## src/rtl/citadel_pkg.sv

```systemverilog
// Shared types and constants for the citadel authorization controller:
// FSM state encoding, the reference key and default window timings.
package citadel_pkg;

    typedef enum logic [2:0] {
        ST_IDLE    = 3'd0,
        ST_COLLECT = 3'd1,
        ST_GRANT   = 3'd2,
        ST_FAIL    = 3'd3,
        ST_LOCKOUT = 3'd4,
        ST_BRICK   = 3'd5
    } state_t;

    localparam int KEY_NUM = 4;
    localparam logic [7:0] KEY [KEY_NUM] = '{8'hB6, 8'h5A, 8'hC3, 8'h0F};

    localparam int DEF_KEY_LEN      = 4;
    localparam int DEF_MAX_FAIL     = 3;
    localparam int DEF_LOCK_CYCLES  = 1024;
    localparam int DEF_GRANT_CYCLES = 256;

    // Sequences longer than the stored key reuse it cyclically.
    function automatic logic [7:0] key_at(input int unsigned idx);
        logic [1:0] sel;
        sel = 2'(idx % 32'd4);
        return KEY[sel];
    endfunction

endpackage

```

## src/rtl/citadel_window_timer.sv

```systemverilog
// Down-counter shared by the GRANT and LOCKOUT windows; expire is high
// whenever the count rests at zero.
module citadel_window_timer #(
    parameter int W = 10
) (
    input  logic         clk,
    input  logic         rst_n,
    input  logic         clr,
    input  logic         load,
    input  logic [W-1:0] value,
    output logic         expire
);

    logic [W-1:0] count_r;

    // Clear beats load, load beats decrement; the count holds at zero.
    always_ff @(posedge clk or negedge rst_n) begin
        if (!rst_n) begin
            count_r <= {W{1'b0}};
        end else if (clr) begin
            count_r <= {W{1'b0}};
        end else if (load) begin
            count_r <= value;
        end else if (count_r != {W{1'b0}}) begin
            count_r <= count_r - W'(1'b1);
        end else begin
            count_r <= count_r;
        end
    end

    assign expire = (count_r == {W{1'b0}});

endmodule

```

## src/rtl/citadel_auth_ctrl.sv

```systemverilog
// Key-sequence authorization controller with failure lockout and tamper brick.
// All outputs come straight from registers.
module citadel_auth_ctrl
    import citadel_pkg::*;
#(
    parameter int KEY_LEN      = DEF_KEY_LEN,
    parameter int MAX_FAIL     = DEF_MAX_FAIL,
    parameter int LOCK_CYCLES  = DEF_LOCK_CYCLES,
    parameter int GRANT_CYCLES = DEF_GRANT_CYCLES
) (
    input  logic       clk,
    input  logic       rst_n,
    input  logic       ena,
    input  logic [7:0] key_byte,
    input  logic       key_valid,
    output logic       key_ready,
    input  logic       abort,
    input  logic       tamper,
    output logic [2:0] state_o,
    output logic       unlocked,
    output logic       grant_pulse,
    output logic [1:0] fail_cnt
);

    localparam int WIN_MAX  = (LOCK_CYCLES > GRANT_CYCLES) ? LOCK_CYCLES : GRANT_CYCLES;
    localparam int TMR_W    = (WIN_MAX > 32'sd1) ? $clog2(WIN_MAX) : 32'sd1;
    localparam int IDX_W    = (KEY_LEN > 32'sd2) ? $clog2(KEY_LEN) : 32'sd1;
    localparam int LAST_IDX = KEY_LEN - 32'sd1;

    state_t             state_r;
    logic [IDX_W-1:0]   idx_r;
    logic               match_r;
    logic [1:0]         fail_cnt_r;
    logic               unlocked_r;
    logic               grant_pulse_r;
    logic               key_ready_r;

    logic               accept_s;
    logic               match_upd_s;
    logic               last_s;
    logic [1:0]         fail_inc_s;
    logic               live_s;
    logic               grant_entry_s;
    logic               lock_entry_s;
    logic               tmr_clr_s;
    logic               tmr_load_s;
    logic [TMR_W-1:0]   tmr_value_s;
    logic               tmr_expire_s;

    // Transition decode shared by the sequencer and the window timer.
    always_comb begin
        accept_s      = key_valid && key_ready_r;
        match_upd_s   = match_r && (key_byte == key_at(32'(idx_r)));
        last_s        = (int'(idx_r) == LAST_IDX);
        fail_inc_s    = (fail_cnt_r == 2'd3) ? 2'd3 : (fail_cnt_r + 2'd1);
        live_s        = ena && !tamper;
        grant_entry_s = live_s && (state_r == ST_COLLECT) && !abort
                        && accept_s && last_s && match_upd_s;
        lock_entry_s  = live_s && (state_r == ST_FAIL) && (int'(fail_inc_s) >= MAX_FAIL);
        tmr_load_s    = grant_entry_s || lock_entry_s;
        tmr_value_s   = grant_entry_s ? TMR_W'(GRANT_CYCLES - 32'sd1)
                                      : TMR_W'(LOCK_CYCLES - 32'sd1);
        tmr_clr_s     = !live_s || ((state_r == ST_GRANT) && abort);
    end

    citadel_window_timer #(
        .W(TMR_W)
    ) u_window_timer (
        .clk    (clk),
        .rst_n  (rst_n),
        .clr    (tmr_clr_s),
        .load   (tmr_load_s),
        .value  (tmr_value_s),
        .expire (tmr_expire_s)
    );

    // Main sequencer: ena-low clear outranks tamper, tamper outranks every state.
    always_ff @(posedge clk or negedge rst_n) begin
        if (!rst_n) begin
            state_r       <= ST_IDLE;
            idx_r         <= {IDX_W{1'b0}};
            match_r       <= 1'b0;
            fail_cnt_r    <= 2'd0;
            unlocked_r    <= 1'b0;
            grant_pulse_r <= 1'b0;
            key_ready_r   <= 1'b0;
        end else if (!ena) begin
            state_r       <= ST_IDLE;
            idx_r         <= {IDX_W{1'b0}};
            match_r       <= 1'b0;
            fail_cnt_r    <= 2'd0;
            unlocked_r    <= 1'b0;
            grant_pulse_r <= 1'b0;
            key_ready_r   <= 1'b0;
        end else if (tamper) begin
            state_r       <= ST_BRICK;
            idx_r         <= {IDX_W{1'b0}};
            match_r       <= 1'b0;
            unlocked_r    <= 1'b0;
            grant_pulse_r <= 1'b0;
            key_ready_r   <= 1'b0;
        end else begin
            grant_pulse_r <= 1'b0;
            case (state_r)
                ST_IDLE: begin
                    key_ready_r <= 1'b1;
                    if (accept_s && !abort) begin
                        state_r <= ST_COLLECT;
                        idx_r   <= IDX_W'(1'b1);
                        match_r <= (key_byte == key_at(32'd0));
                    end
                end
                ST_COLLECT: begin
                    if (abort) begin
                        state_r     <= ST_IDLE;
                        idx_r       <= {IDX_W{1'b0}};
                        match_r     <= 1'b0;
                        key_ready_r <= 1'b1;
                    end else if (accept_s && last_s) begin
                        idx_r       <= {IDX_W{1'b0}};
                        match_r     <= 1'b0;
                        key_ready_r <= 1'b0;
                        if (match_upd_s) begin
                            state_r       <= ST_GRANT;
                            unlocked_r    <= 1'b1;
                            grant_pulse_r <= 1'b1;
                            fail_cnt_r    <= 2'd0;
                        end else begin
                            state_r <= ST_FAIL;
                        end
                    end else if (accept_s) begin
                        idx_r       <= idx_r + IDX_W'(1'b1);
                        match_r     <= match_upd_s;
                        key_ready_r <= 1'b1;
                    end else begin
                        key_ready_r <= 1'b1;
                    end
                end
                ST_GRANT: begin
                    if (abort || tmr_expire_s) begin
                        state_r     <= ST_IDLE;
                        unlocked_r  <= 1'b0;
                        key_ready_r <= 1'b1;
                    end else begin
                        key_ready_r <= 1'b0;
                    end
                end
                ST_FAIL: begin
                    fail_cnt_r <= fail_inc_s;
                    if (lock_entry_s) begin
                        state_r     <= ST_LOCKOUT;
                        key_ready_r <= 1'b0;
                    end else begin
                        state_r     <= ST_IDLE;
                        key_ready_r <= 1'b1;
                    end
                end
                ST_LOCKOUT: begin
                    if (tmr_expire_s) begin
                        state_r     <= ST_IDLE;
                        fail_cnt_r  <= 2'd0;
                        key_ready_r <= 1'b1;
                    end else begin
                        key_ready_r <= 1'b0;
                    end
                end
                ST_BRICK: begin
                    unlocked_r  <= 1'b0;
                    key_ready_r <= 1'b0;
                end
                default: begin
                    state_r     <= ST_IDLE;
                    idx_r       <= {IDX_W{1'b0}};
                    match_r     <= 1'b0;
                    unlocked_r  <= 1'b0;
                    key_ready_r <= 1'b0;
                end
            endcase
        end
    end

    assign state_o     = state_r;
    assign unlocked    = unlocked_r;
    assign grant_pulse = grant_pulse_r;
    assign key_ready   = key_ready_r;
    assign fail_cnt    = fail_cnt_r;

endmodule

```

## config.mk

```make
export PLATFORM = ihp-sg13g2
export DESIGN_NAME = citadel_auth_ctrl
export DESIGN_NICKNAME = d
export VERILOG_FILES = /design/src/rtl/citadel_pkg.sv /design/src/rtl/citadel_window_timer.sv /design/src/rtl/citadel_auth_ctrl.sv
export SDC_FILE = /design/constraint.sdc
export NUM_CORES = 1
export LEC_CHECK = 0
export BUFFER_PORTS_ARGS = -buffer_cell sg13g2_buf_2
export CAP_MARGIN = 25
export CORE_MARGIN = 35
export CORE_UTILIZATION = 40
export CTS_BUF_LIST = sg13g2_buf_4 sg13g2_buf_8 sg13g2_buf_16
export DETAILED_ROUTE_END_ITERATION = 8
export PLACE_DENSITY = 0.67
export SLEW_MARGIN = 20
export SYNTH_ARGS = -nofsm -noshare
export SYNTH_HDL_FRONTEND = slang
export SYNTH_HIERARCHICAL = 1
export SYNTH_SLANG_ARGS = --single-unit
```

## constraint.sdc

```tcl
create_clock -name clk -period 2 [get_ports clk]
set_input_delay 0.4 -clock clk [delete_from_list [all_inputs] [get_ports clk]]
set_output_delay 0.4 -clock clk [all_outputs]
set_load 0.05 [all_outputs]
```

# Word level (Yosys, flattened, before mapping)

Index checks and enable logic that the tools add are counted.

Add/subtract/negate cells: 3
Order comparisons: 2
Equal/unequal tests: 26
Multiplexer cells: 60
Bitwise gates (word level): 1
Reductions and logical operators: 29

Operator list:

| cell                    | number |
|---|---|
| $mux W10                | 4 |
| $mux W1                 | 26 |
| $mux W2                 | 13 |
| $mux W3                 | 8 |
| $pmux W3 S6             | 1 |
| $bmux W8 S2             | 1 |
| $mux W8                 | 2 |
| $ne A4 B4 Y1 const B    | 4 |
| $logic_and A1 B1 Y1     | 13 |
| $ne A3 B3 Y1 const B    | 4 |
| $pmux W2 S3             | 2 |
| $logic_not A10 Y1       | 1 |
| $reduce_and A5 Y1       | 2 |
| $reduce_bool A10 Y1     | 1 |
| $sub A10 B1 Y10 const B | 1 |
| $ne A3 B2 Y1 const B    | 3 |
| $eq A8 B8 Y1            | 1 |
| $eq A8 B8 Y1 const B    | 1 |
| $ne A4 B3 Y1 const B    | 2 |
| $eq A3 B2 Y1 const B    | 2 |
| $eq A3 B3 Y1 const B    | 2 |
| $ne A6 B5 Y1 const B    | 1 |
| $pmux W1 S3             | 2 |
| $reduce_and A6 Y1       | 1 |
| other kinds (18)        | 23 |

Flip-flop bits (word level): 21
Input port bits: 14

# Depth between registers and ports, before layout

Gate-level depths: netlist of run 1.

Depth in word-level cells: 12
Depth in mapped cells: 11
Depth with buffers taken out: 10

# By module

The synthesis of run 1 kept the hierarchy.

Modules (own cells, without submodules):

| module               | instances | cells each | area each (um2) | sequential area each (um2) |
|---|---|---|---|---|
| citadel_auth_ctrl    | 1         | 122        | 1545.8          | 538.9 |
| citadel_window_timer | 1         | 66         | 1030.6          | 489.9 |

# Worst setup path before layout of run 1

Ideal clock, no wire load.

Kind: flip-flop to flip-flop
From: register state_r[0], in the netlist state_o[0]
To: register u_window_timer.count_r[3]
Arrival: 1523 ps
Required time: 1862 ps
Slack: 339 ps
Cell stages (with the launch flop): 11
Path buffers: 2
Clock period less this slack: 1661 ps
Cell sequence: dfrbpq_1 > nor2b_2 > nand2_1 > nor3_2 > nand3_1 > or2_1 > o21ai_1 > buf_1 > buf_2 > nor2_1 > a221oi_1

Longest elaborated chain between the ends: 9
Elaborated cells on any way between the ends: 16
Classes of those cells: eq/ne: 3; mux: 2; reduce/logical: 11

Ends and longest elaborated chain:

| element                          | RTL line                   | RTL |
|---|---|---|
| start: declaration               | citadel_auth_ctrl.sv:30    | `state_t state_r;` |
| start signal: assignment         | citadel_auth_ctrl.sv:80    | `state_r <= ST_IDLE;` |
| start signal: assignment         | citadel_auth_ctrl.sv:88    | `state_r <= ST_IDLE;` |
| start signal: assignment         | citadel_auth_ctrl.sv:96    | `state_r <= ST_BRICK;` |
| $eq A3 B1 Y1                     | citadel_auth_ctrl.sv:57    | `grant_entry_s = live_s && (state_r == ST_COLLECT) && !abort` |
| $logic_and A1 B1 Y1 (2 in a row) | citadel_auth_ctrl.sv:57    |  |
| $logic_and A1 B1 Y1 (3 in a row) | citadel_auth_ctrl.sv:58    | `&& accept_s && last_s && match_upd_s;` |
| $logic_or A1 B1 Y1 (*)           | citadel_auth_ctrl.sv:60    | `tmr_load_s = grant_entry_s \|\| lock_entry_s;` |
| via tmr_load_s                   | citadel_auth_ctrl.sv:46    | `logic tmr_load_s;` |
| $mux W10                         | citadel_window_timer.sv:22 | `end else if (load) begin` |
| $mux W10                         | citadel_window_timer.sv:20 | `end else if (clr) begin` |
| end signal: assignment           | citadel_window_timer.sv:19 | `count_r <= {W{1'b0}};` |
| end signal: assignment           | citadel_window_timer.sv:21 | `count_r <= {W{1'b0}};` |
| end signal: assignment           | citadel_window_timer.sv:23 | `count_r <= value;` |
| end: declaration                 | citadel_window_timer.sv:14 | `logic [W-1:0] count_r;` |

The timed path passes the listed nets; every way through them passes the cells marked *.
A chain may end at the register's enable or synchronous reset.

# Worst setup path in the final report of run 1

From: register idx_r[0]
To: register u_window_timer.count_r[3]

Longest elaborated chain between the ends: 10
Elaborated cells on any way between the ends: 13
Classes of those cells: eq/ne: 2; mux: 5; bitwise: 1; reduce/logical: 5

Ends and longest elaborated chain:

| element                                    | RTL line                   | RTL |
|---|---|---|
| start: declaration                         | citadel_auth_ctrl.sv:31    | `logic [IDX_W-1:0] idx_r;` |
| start signal: assignment                   | citadel_auth_ctrl.sv:81    | `idx_r <= {IDX_W{1'b0}};` |
| start signal: assignment                   | citadel_auth_ctrl.sv:89    | `idx_r <= {IDX_W{1'b0}};` |
| start signal: assignment                   | citadel_auth_ctrl.sv:97    | `idx_r <= {IDX_W{1'b0}};` |
| $not A2 Y3 (not written as such)           | citadel_pkg.sv:26          | `return KEY[sel];` |
| $bmux W8 S2                                | citadel_pkg.sv:26          |  |
| $mux W8 (not written as such) (2 in a row) | citadel_pkg.sv:26          |  |
| $eq A8 B8 Y1                               | citadel_auth_ctrl.sv:53    | `match_upd_s = match_r && (key_byte == key_at(32'(idx_r)));` |
| $logic_and A1 B1 Y1                        | citadel_auth_ctrl.sv:53    |  |
| $logic_and A1 B1 Y1 (*)                    | citadel_auth_ctrl.sv:58    |  |
| $logic_or A1 B1 Y1 (*)                     | citadel_auth_ctrl.sv:60    |  |
| via tmr_load_s                             | citadel_auth_ctrl.sv:46    |  |
| $mux W10                                   | citadel_window_timer.sv:22 |  |
| $mux W10                                   | citadel_window_timer.sv:20 |  |

The timed path passes the listed nets; every way through them passes the cells marked *. The select of a mux whose other input is x is not followed.

==> results of run 1 <==
==> cell type report <==
cell class              instances  area [um2]  share of cell area [%]
tie cells                       8        58.1                    1.96
multi-input cells             138        1370                    46.4
clock buffers                   5        72.6                    2.45
flip-flops and latches         21        1030                    34.8
repair buffers                 34         287                    9.69
inverters                      22         122                    4.11
clock inverters                 3        16.3                   0.552
==> registers in the layout, indices dropped and copies added (netlist names) <==
register,cells
idx_r,2
state_o,3
grant_pulse,1
key_ready,1
unlocked,1
u_window_timer/count_r,10
fail_cnt,2
match_r,1
==> metal layers <==
metal	up-vias	routed length, um	global-route usage [%]	part of all wire, %
Metal1	741	-	-	-
Metal2	591	2930	8.11	58
Metal3	8	2070	5.06	41
Metal4	0	28	0	0.56
Metal5	-	0	0	0
==> power groups by stage <==
stage	registers (mW)	clock network, mW	logic, mW
after floorplan	0.687	0	0.257
after global placement	0.680	0	0.360
after detailed placement	0.681	0	0.362
after CTS	0.674	0.202	0.364
after global routing	0.678	0.217	0.406
final	0.674	0.195	0.360
==> final timing paths <==
check | cells after the start | slack [ns] | from | end
worst max-delay path | 10 | 0.32 | idx_r[0] | u_window_timer/count_r[3]
worst min-delay path | 1 | 0.33 | match_r | match_r
worst max register to register | 10 | 0.32 | idx_r[0] | u_window_timer/count_r[3]
worst min register to register | 1 | 0.33 | match_r | match_r
max in group asynchronous | 2 | 1.26 | rst_n | u_window_timer/count_r[6]
min in group asynchronous | 1 | 0.46 | rst_n | key_ready
==> cells in the mapped netlist (all sizes together) <==
| cell type | n | area [um2] |
|---|---|---|
| nor2 | 25 | 181 |
| a21oi | 22 | 210 |
| inv | 22 | 122 |
| dfrbpq | 21 | 1030 |
| o21ai | 16 | 145 |
| nand2 | 14 | 102 |
| nand3 | 13 | 118 |
| nor3 | 8 | 79.8 |
| a221oi | 6 | 87.1 |
| buf | 6 | 45.4 |
| nor4 | 5 | 98.0 |
| nand2b | 4 | 41.7 |
| nor2b | 4 | 39.9 |
| or2 | 3 | 27.2 |
| xor2 | 3 | 43.5 |
| a21o | 2 | 25.4 |
| a22oi | 2 | 21.7 |
| mux2 | 2 | 36.3 |
| nand4 | 2 | 21.8 |
| or4 | 2 | 29.0 |
| xnor2 | 2 | 29.0 |
| and2 | 1 | 9.07 |
| and4 | 1 | 14.5 |
| or3 | 1 | 12.7 |
| tiehi | 1 | 7.26 |
==> through the flow <==
stage | util, % | worst slack, ns | hold slack [ns]
floorplan | - | 0.339 | 0.293
global placement | 47.3 | 0.222 | 0.314
detailed placement | 47.3 | 0.127 | 0.319
CTS | 48.8 | 0.311 | 0.330
global route | 48.8 | 0.144 | 0.338
finish | 48.8 | 0.322 | 0.326
==> cell families (layout without fill, tap and decap cells) <==
group	count (synthesis)	count (layout)
buf+inv	28	64
simple gates	83	83
compound gates	48	48
other cells	1	8
mux	2	2
flops	21	21
xor+xnor	5	5
==> out/metrics.cfg, run 1 <==
[detailed_routing]
drc = 0
wl_mm = 5.03
route.vias.total = 1340
dr.pass1.iters = 4
ant_nets = 0
wire_per_inst_um = 21.8
initialDrtViolationCount = 53
viasPerCell = 5.80

[pwr]
net-switching-power_mw = 0.355
clkPwrFrac_pct = 15.9
ir_drop_mv = 3.92
power_frac_comb_pct = 29.3
seqPwrFrac_pct = 54.8
powerDensity_nw_per_um2 = 416
finalPower_mw = 1.23
switching_share_pct = 28.8
power.leakage_nw = 201
p_int_mw = 0.875

[floorplanning]
taps = 0
core_um2 = 6060
pin_count = 22
rows = 20
die_h_um = 150
dieArea_um2 = 22600
die_w_um = 150
initial_utilization_pct = 42.5

[placement]
numPortBuffers = 21
dpl_cell_area_um2 = 2870
globalplace.congestion = 0.489
dp_hpwl_mm = 4.07
placed_cells = 223

[timing]
finClkSkew_ns = 0.00348
rsz0062_at_grt = false
hold_viol = 0
fin_crit_ns = 1.68
relSlewSlack_pct = 90.2
worst_pin_slew_ns = 0.245
drv_fanout = 0
finalSetupTns_ns = 0
slew_violations = 0
fin_crit_sh_pct = 83.9
fmax_ghz = 0.596
setup_viol = 0

[setup_path]
end_kind = flop
crit_fanout = 7
path_buf_inv = 0
crit_slowest_cell = dfrbpq_1
critPathLaunchType = flop
crit_chain = xor2_1 > nand2_1 > a221oi_1 > nand3_1 > or2_1 > o21ai_1 > nor3_1 > nand3_1 > nand2b_2 > a221oi_1
path_class = reg -> reg
required_ns = 2.06
path_delay_family = simple AND/OR/NAND/NOR gates
arrival_ns = 1.73
max_stage_delay_ns = 0.26

[logic_synthesis]
synth_comb_area_leader = simple AND/OR/NAND/NOR gates
synth-warning-count = 4
synth-seq-cells = 21
synth_area_um2 = 2580
synth-simple-area-share_pct = 30.1
yosys.cell_types.count = 32
ys_seq_area_share_pct = 39.9
synthXorXnorAreaFrac_pct = 2.82
synth_mux_area_share_pct = 1.41
synth_compound_area_share_pct = 19.0
netlist_instances = 188
syn_area_per_cell_um2 = 13.7

[run_status]
status = complete, no violations

[cells_and_area]
area_delta_synth_final_pct = 14.8
finalNonFillerCells = 231
fillers = 384
layout_common_cells = nor2_1, inv_1, buf_2, dfrbpq_1, a21oi_1
final_cell_area_um2 = 2960
layout.nets = 244
final_common_cell = nor2_1
drive_gt1_share_pct = 16.0
diodes = 0

[clock_network]
ctsHtreeMaxLevel = 2
clock_path_buffers = 2
insertion_delay_ns = 0.19
clk_pin_slew_ns = 0.04
cts_tree = done
cts_hold_buf = 0
post-cts-setup-buffers = 0
ctsResizeCount = 0
cts-root-buf = buf_4
cts_sinks = 21
numCtsBuffers = 5

[global_routing]
grt_pass1_vias = 1370
grt-ovfl-total = 0
grt_max_degree = 9
antenna_found_initial = 0
grtUsageTotal_pct = 3.21
grt_pass1_wl_mm = 8.22

[hold_path]
hold_class = reg -> reg

[job]
drv_cap = 0

Note: power is estimated with default switching activity, not from simulation.
==> run 2: changes to the inputs <==
clock period = 1.6 ns   (was 2 ns; I/O delays follow)
==> out/metrics.cfg, run 2 (synthesized netlist as in run 1, its figures left out) <==
[run_status]
status = complete, no violations

[cells_and_area]
post-route-util_pct = 51.4  ; +2.6 points
diodes = 0  ; unchanged
layout_common_cells = buf_1, nor2_1, inv_1, buf_2, a21oi_1
drive_gt1_share_pct = 17.3  ; +1.3 points
seq_area_um2 = 1030  ; +0.53%
layout.nets = 262  ; +7.4%
largest_reg_flops = 10  ; unchanged
multi_input_comb_area_um2 = 1370  ; unchanged
area_delta_synth_final_pct = 20.8
fillers = 363  ; -5.5%
final_common_cell = buf_1
largest_register = u_window_timer/count_r

[timing]
hold_viol = 0  ; unchanged
finClkSkew_ns = 0.00268  ; -0.000802 ns
setup_ws_ns = 0.111  ; -0.211 ns
fin_hold_ws_ns = 0.322  ; -0.00422 ns
fin_crit_sh_pct = 93.0  ; +9.2 points
drv_fanout = 0  ; unchanged
fin_crit_ns = 1.49  ; -0.189 ns
relSlewSlack_pct = 90.4  ; +0.15 points
slew_violations = 0  ; unchanged
worst_pin_slew_ns = 0.241  ; -0.00368 ns
setup_viol = 0  ; unchanged
finalSetupTns_ns = 0  ; unchanged
fmax_ghz = 0.672  ; +13%

[global_routing]
antenna_found_initial = 0  ; unchanged
grt_max_degree = 9  ; unchanged
grtUsageTotal_pct = 3.20  ; -0.0089 points
grt_pass1_vias = 1403  ; +2.4%
grt_pass1_wl_mm = 8.19  ; -0.44%
grt-ovfl-total = 0  ; unchanged

[detailed_routing]
route.vias.total = 1440  ; +7.5%
wl_mm = 5.28  ; +4.9%
drc = 0  ; unchanged
wire_per_inst_um = 21.2  ; -2.7%
ant_nets = 0  ; unchanged
viasPerCell = 5.78  ; -0.31%
dr.pass1.iters = 4  ; unchanged
initialDrtViolationCount = 63  ; +19%

[placement]
numPortBuffers = 21  ; unchanged
dp_hpwl_mm = 4.33  ; +6.6%
globalplace.congestion = 0.499  ; +2.0%
pre_cts_slack_ns = -0.0808  ; -0.208 ns

[floorplanning]
core_um2 = 6060  ; unchanged
taps = 0  ; unchanged
initial_utilization_pct = 42.5  ; unchanged
rows = 20  ; unchanged
pin_count = 22  ; unchanged
dieArea_um2 = 22600  ; unchanged
die_w_um = 150  ; unchanged
die_h_um = 150  ; unchanged

[clock_network]
cts_tree = done
ctsHtreeMaxLevel = 2  ; unchanged
clock_path_buffers = 2  ; unchanged
insertion_delay_ns = 0.19  ; about the same
cts_sinks = 21  ; unchanged
cts_hold_buf = 0  ; unchanged
numCtsBuffers = 5  ; unchanged
cts-root-buf = buf_4
clk_pin_slew_ns = 0.04  ; about the same

[setup_path]
crit_slowest_cell = nor4_2
crit_chain = nor4_2 > nand3_1 > nor2_1 > o21ai_1 > nor3_1 > mux2_1
crit_fanout = 5  ; -2
critPathLaunchType = flop
end_kind = flop
max_stage_delay_ns = 0.25  ; about the same
path_buf_inv = 0  ; unchanged
required_ns = 1.67  ; -0.39 ns
r2r_cells = 6  ; -4
arrival_ns = 1.56  ; -0.17 ns
worst-path-stages = 6  ; -4
path_delay_family = simple AND/OR/NAND/NOR gates
path_class = reg -> reg

[hold_path]
hold_path_depth = 2  ; +1
hold_class = reg -> reg

[job]
drv_cap = 0  ; unchanged

[pwr]
finalPower_mw = 1.57  ; +27%
ir_drop_mv = 3.30  ; -16%
power.leakage_nw = 196  ; -2.4%
powerDensity_nw_per_um2 = 503  ; +21%

==> run 2: changes by cell type in the layout (fill, tap and decap cells not counted), sizes merged <==
cell	change
buf	+18
==> run 2: layout make-up <==
| class | instances | area share [%] |
|---|---|---|
| clock buffer | 5 | 2.33 |
| clock inverter | 3 | 0.524 |
| inverter | 22 | 3.90 |
| multi-input combinational | 138 | 44.1 |
| sequential | 21 | 33.2 |
| tie | 8 | 1.86 |
| timing repair buffer | 52 | 14.0 |
==> run 2: repair_timing <==
item,4_1_cts,5_1_grt
setup endpoints to repair,0,10
resized for setup,0,3
endpoints found under the hold margin,0,0
setup buffers,0,6
==> run 2: worst min-delay path: stages, from the launching register on <==
cell,delay [ns]
dfrbpq_1,0.19
nand3_1,0.05
o21ai_1,0.05
==> run 2: worst paths after layout <==
| check | startpoint | to | slack (ns) |
|---|---|---|---|
| setup / recovery | u_window_timer/count_r[4] | fail_cnt[0] | 0.11 |
| hold / removal | unlocked | unlocked | 0.32 |
| setup reg to reg | u_window_timer/count_r[4] | fail_cnt[0] | 0.11 |
| hold reg to reg | unlocked | unlocked | 0.32 |
| max in group asynchronous | rst_n | state_o[0] | 0.85 |
| min in group asynchronous | rst_n | grant_pulse | 0.35 |
==> run 2: metrics by stage <==
| step | area [um2] | cells |
|---|---|---|
| after CTS | 3060 | 243 |
| after global placement | 2970 | 235 |
| after detailed placement | 2970 | 235 |
| after global routing | 3110 | 249 |
| after floorplan | 2630 | 195 |
| final | 3110 | 249 |
==> run 2: report_power, final <==
group          internal, mW  switching, mW
Sequential            0.797         0.0434
Clock                 0.121          0.117
Combinational         0.195          0.294
Total                  1.11          0.455
==> run 2: per-layer routing <==
| layer | wire length [um] | track usage (%) |
|---|---|---|
| Metal5 | 0 | 0 |
| Metal4 | 68 | 0 |
| Metal3 | 2340 | 5.22 |
| Metal2 | 2880 | 7.87 |
==> run 3: changes to the inputs <==
CORE_UTILIZATION = 50   (was 40)
PLACE_DENSITY = 0.8   (was 0.67)
==> out/metrics.cfg, run 3 (synthesized netlist as in run 1, its figures left out) <==
[global_routing]
grt_pass1_vias = 1393  ; -0.71%
grt_max_degree = 9  ; unchanged
antenna_found_initial = 0  ; unchanged
grt-ovfl-total = 0  ; unchanged
grtUsageTotal_pct = 3.53  ; +0.33 points
grt_pass1_wl_mm = 8.06  ; -1.6%

[clock_network]
post-cts-setup-buffers = 0  ; unchanged
cts_sinks = 21  ; unchanged
cts-root-buf = buf_4
clock_path_buffers = 2  ; unchanged
numCtsBuffers = 5  ; unchanged
insertion_delay_ns = 0.19  ; about the same
ctsHtreeMaxLevel = 2  ; unchanged
clk_pin_slew_ns = 0.05  ; about the same
cts_tree = done

[placement]
dp_hpwl_mm = 4.20  ; -3.2%
globalplace.congestion = 0.483  ; -3.1%
numPortBuffers = 21  ; unchanged
placed_cells = 229  ; -2.6%

[detailed_routing]
ant_nets = 0  ; unchanged
route.vias.total = 1388  ; -3.6%
viasPerCell = 5.86  ; +1.3%
wl_mm = 5.17  ; -2.1%
initialDrtViolationCount = 63  ; unchanged
dr.pass1.iters = 4  ; unchanged
drc = 0  ; unchanged
wire_per_inst_um = 21.8  ; +2.8%

[pwr]
seqPwrFrac_pct = 54.4  ; +0.8 points
switching_share_pct = 29.0  ; about the same
net-switching-power_mw = 0.450  ; -1.0%
finalPower_mw = 1.55  ; -1.0%
power_frac_comb_pct = 29.9  ; -1.3 points
powerDensity_nw_per_um2 = 514  ; +2.0%
clkPwrFrac_pct = 15.7  ; +0.5 points
ir_drop_mv = 2.94  ; -11%
p_int_mw = 1.10  ; -0.97%
power.leakage_nw = 124  ; -37%

[cells_and_area]
finalNonFillerCells = 237  ; -4.8%
final_common_cell = nor2_1
diodes = 0  ; unchanged
fillers = 288  ; -21%
layout.nets = 250  ; -4.6%
largest_register = u_window_timer/count_r
area_delta_synth_final_pct = 17.3
drive_gt1_share_pct = 16.9  ; -0.39 points
layout_common_cells = nor2_1, inv_1, buf_2, a21oi_1, dfrbpq_1
largest_reg_flops = 10  ; unchanged

[setup_path]
crit_chain = xor2_1 > nor2_1 > a221oi_1 > nand3_1 > or2_1 > o21ai_1 > nor3_1 > nand3_1 > nand2b_2 > nor3_1
path_delay_family = simple AND/OR/NAND/NOR gates
required_ns = 1.66  ; about the same
critPathLaunchType = flop
worst_r2r_endpoint = u_window_timer/count_r[6]
crit_fanout = 7  ; +2
path_class = reg -> reg
r2r_start = idx_r[1]
end_kind = flop
crit_slowest_cell = dfrbpq_1
path_buf_inv = 0  ; unchanged
r2r_cells = 10  ; +4
rrSetupSlack_ns = 0.15  ; +0.04 ns
arrival_ns = 1.51  ; -0.05 ns
max_stage_delay_ns = 0.25  ; about the same

[hold_path]
min_from = unlocked
hold_path_end = unlocked
hold_class = reg -> reg
hold_path_depth = 2  ; unchanged

[timing]
finClkSkew_ns = 0.00564  ; +0.00296 ns
fin_crit_ns = 1.45  ; -0.0414 ns
relSlewSlack_pct = 90.8  ; +0.41 points
drv_fanout = 0  ; unchanged
finalSetupTns_ns = 0  ; unchanged
rsz0062_at_grt = false
fin_crit_sh_pct = 90.5  ; -2.6 points
setup_viol = 0  ; unchanged
fin_hold_ws_ns = 0.312  ; -0.0101 ns
fmax_ghz = 0.691  ; +2.9%
worst_pin_slew_ns = 0.231  ; -0.0102 ns
slew_violations = 0  ; unchanged
hold_viol = 0  ; unchanged

[floorplanning]
initial_utilization_pct = 52.9  ; +10 points
die_w_um = 142  ; -5.6%
die_h_um = 142  ; -5.6%
core_um2 = 4870  ; -20%
rows = 18  ; -10%
pin_count = 22  ; unchanged
taps = 0  ; unchanged
dieArea_um2 = 20100  ; -11%

[job]
drv_cap = 0  ; unchanged

[run_status]
status = complete, no violations

==> run 3: how the worst max path moves through the flow <==
stage / from / end / slack (ns) / cells past startpoint
final: idx_r[1] / u_window_timer/count_r[6] / 0.15 / 10
after global routing: state_o[0] / u_window_timer/count_r[6] / 0.03 / 10
after CTS: idx_r[0] / u_window_timer/count_r[6] / 0.1 / 10
after detailed placement: key_byte[5] / u_window_timer/count_r[6] / 0.0004 / 11
after global placement: key_byte[4] / u_window_timer/count_r[6] / 0.06 / 11
after floorplan: state_o[0] / u_window_timer/count_r[3] / 0.03 / 10
==> run 3: tightest hold or removal path, delay by kind of cell, from the launching register on <==
family,cells,cell delay (ns)
flip-flops,1,0.18
AO/OA/AOI/OAI,1,0.05
AND/OR/NAND/NOR,1,0.05
==> run 3: cell type report <==
cell class | count | area, um2 | share of cell area, %
flip-flops and latches | 21 | 1030 | 34.2
inverters | 22 | 122 | 4.02
clock buffers | 5 | 72.6 | 2.40
repair buffers | 40 | 347 | 11.5
multi-input cells | 138 | 1370 | 45.5
clock inverters | 3 | 16.3 | 0.541
tie cells | 8 | 58.1 | 1.92
==> run 3: what timing repair did <==
action                                  in CTS  in global routing
hold buffers                                 0                  0
endpoints found under the setup margin       0                  4
endpoints found under the hold margin        0                  0
resized for setup                            0                  1
==> run 3: power groups by stage <==
stage	logic [mW]	registers, mW	clock network [mW]
floorplan	0.321	0.860	0
global placement	0.455	0.849	0
detailed placement	0.458	0.853	0
CTS	0.463	0.843	0.253
global route	0.513	0.850	0.269
finish	0.464	0.844	0.243
==> run 3: per-stage QoR <==
stage | area, um2 | setup WS [ns] | util, %
finish | 3020 | 0.153 | 62.1
CTS | 3020 | 0.0959 | 62.0
floorplan | 2630 | 0.0288 | -
global placement | 2930 | 0.0635 | 60.2
global route | 3020 | 0.0299 | 62.1
detailed placement | 2930 | 0.000408 | 60.2
==> run 3: metal layers <==
metal	wire [um]	up-vias	GRT usage, %
Metal1	-	758	-
Metal2	2850	594	8.80
Metal3	2160	34	5.65
Metal4	137	2	0
Metal5	13	-	0
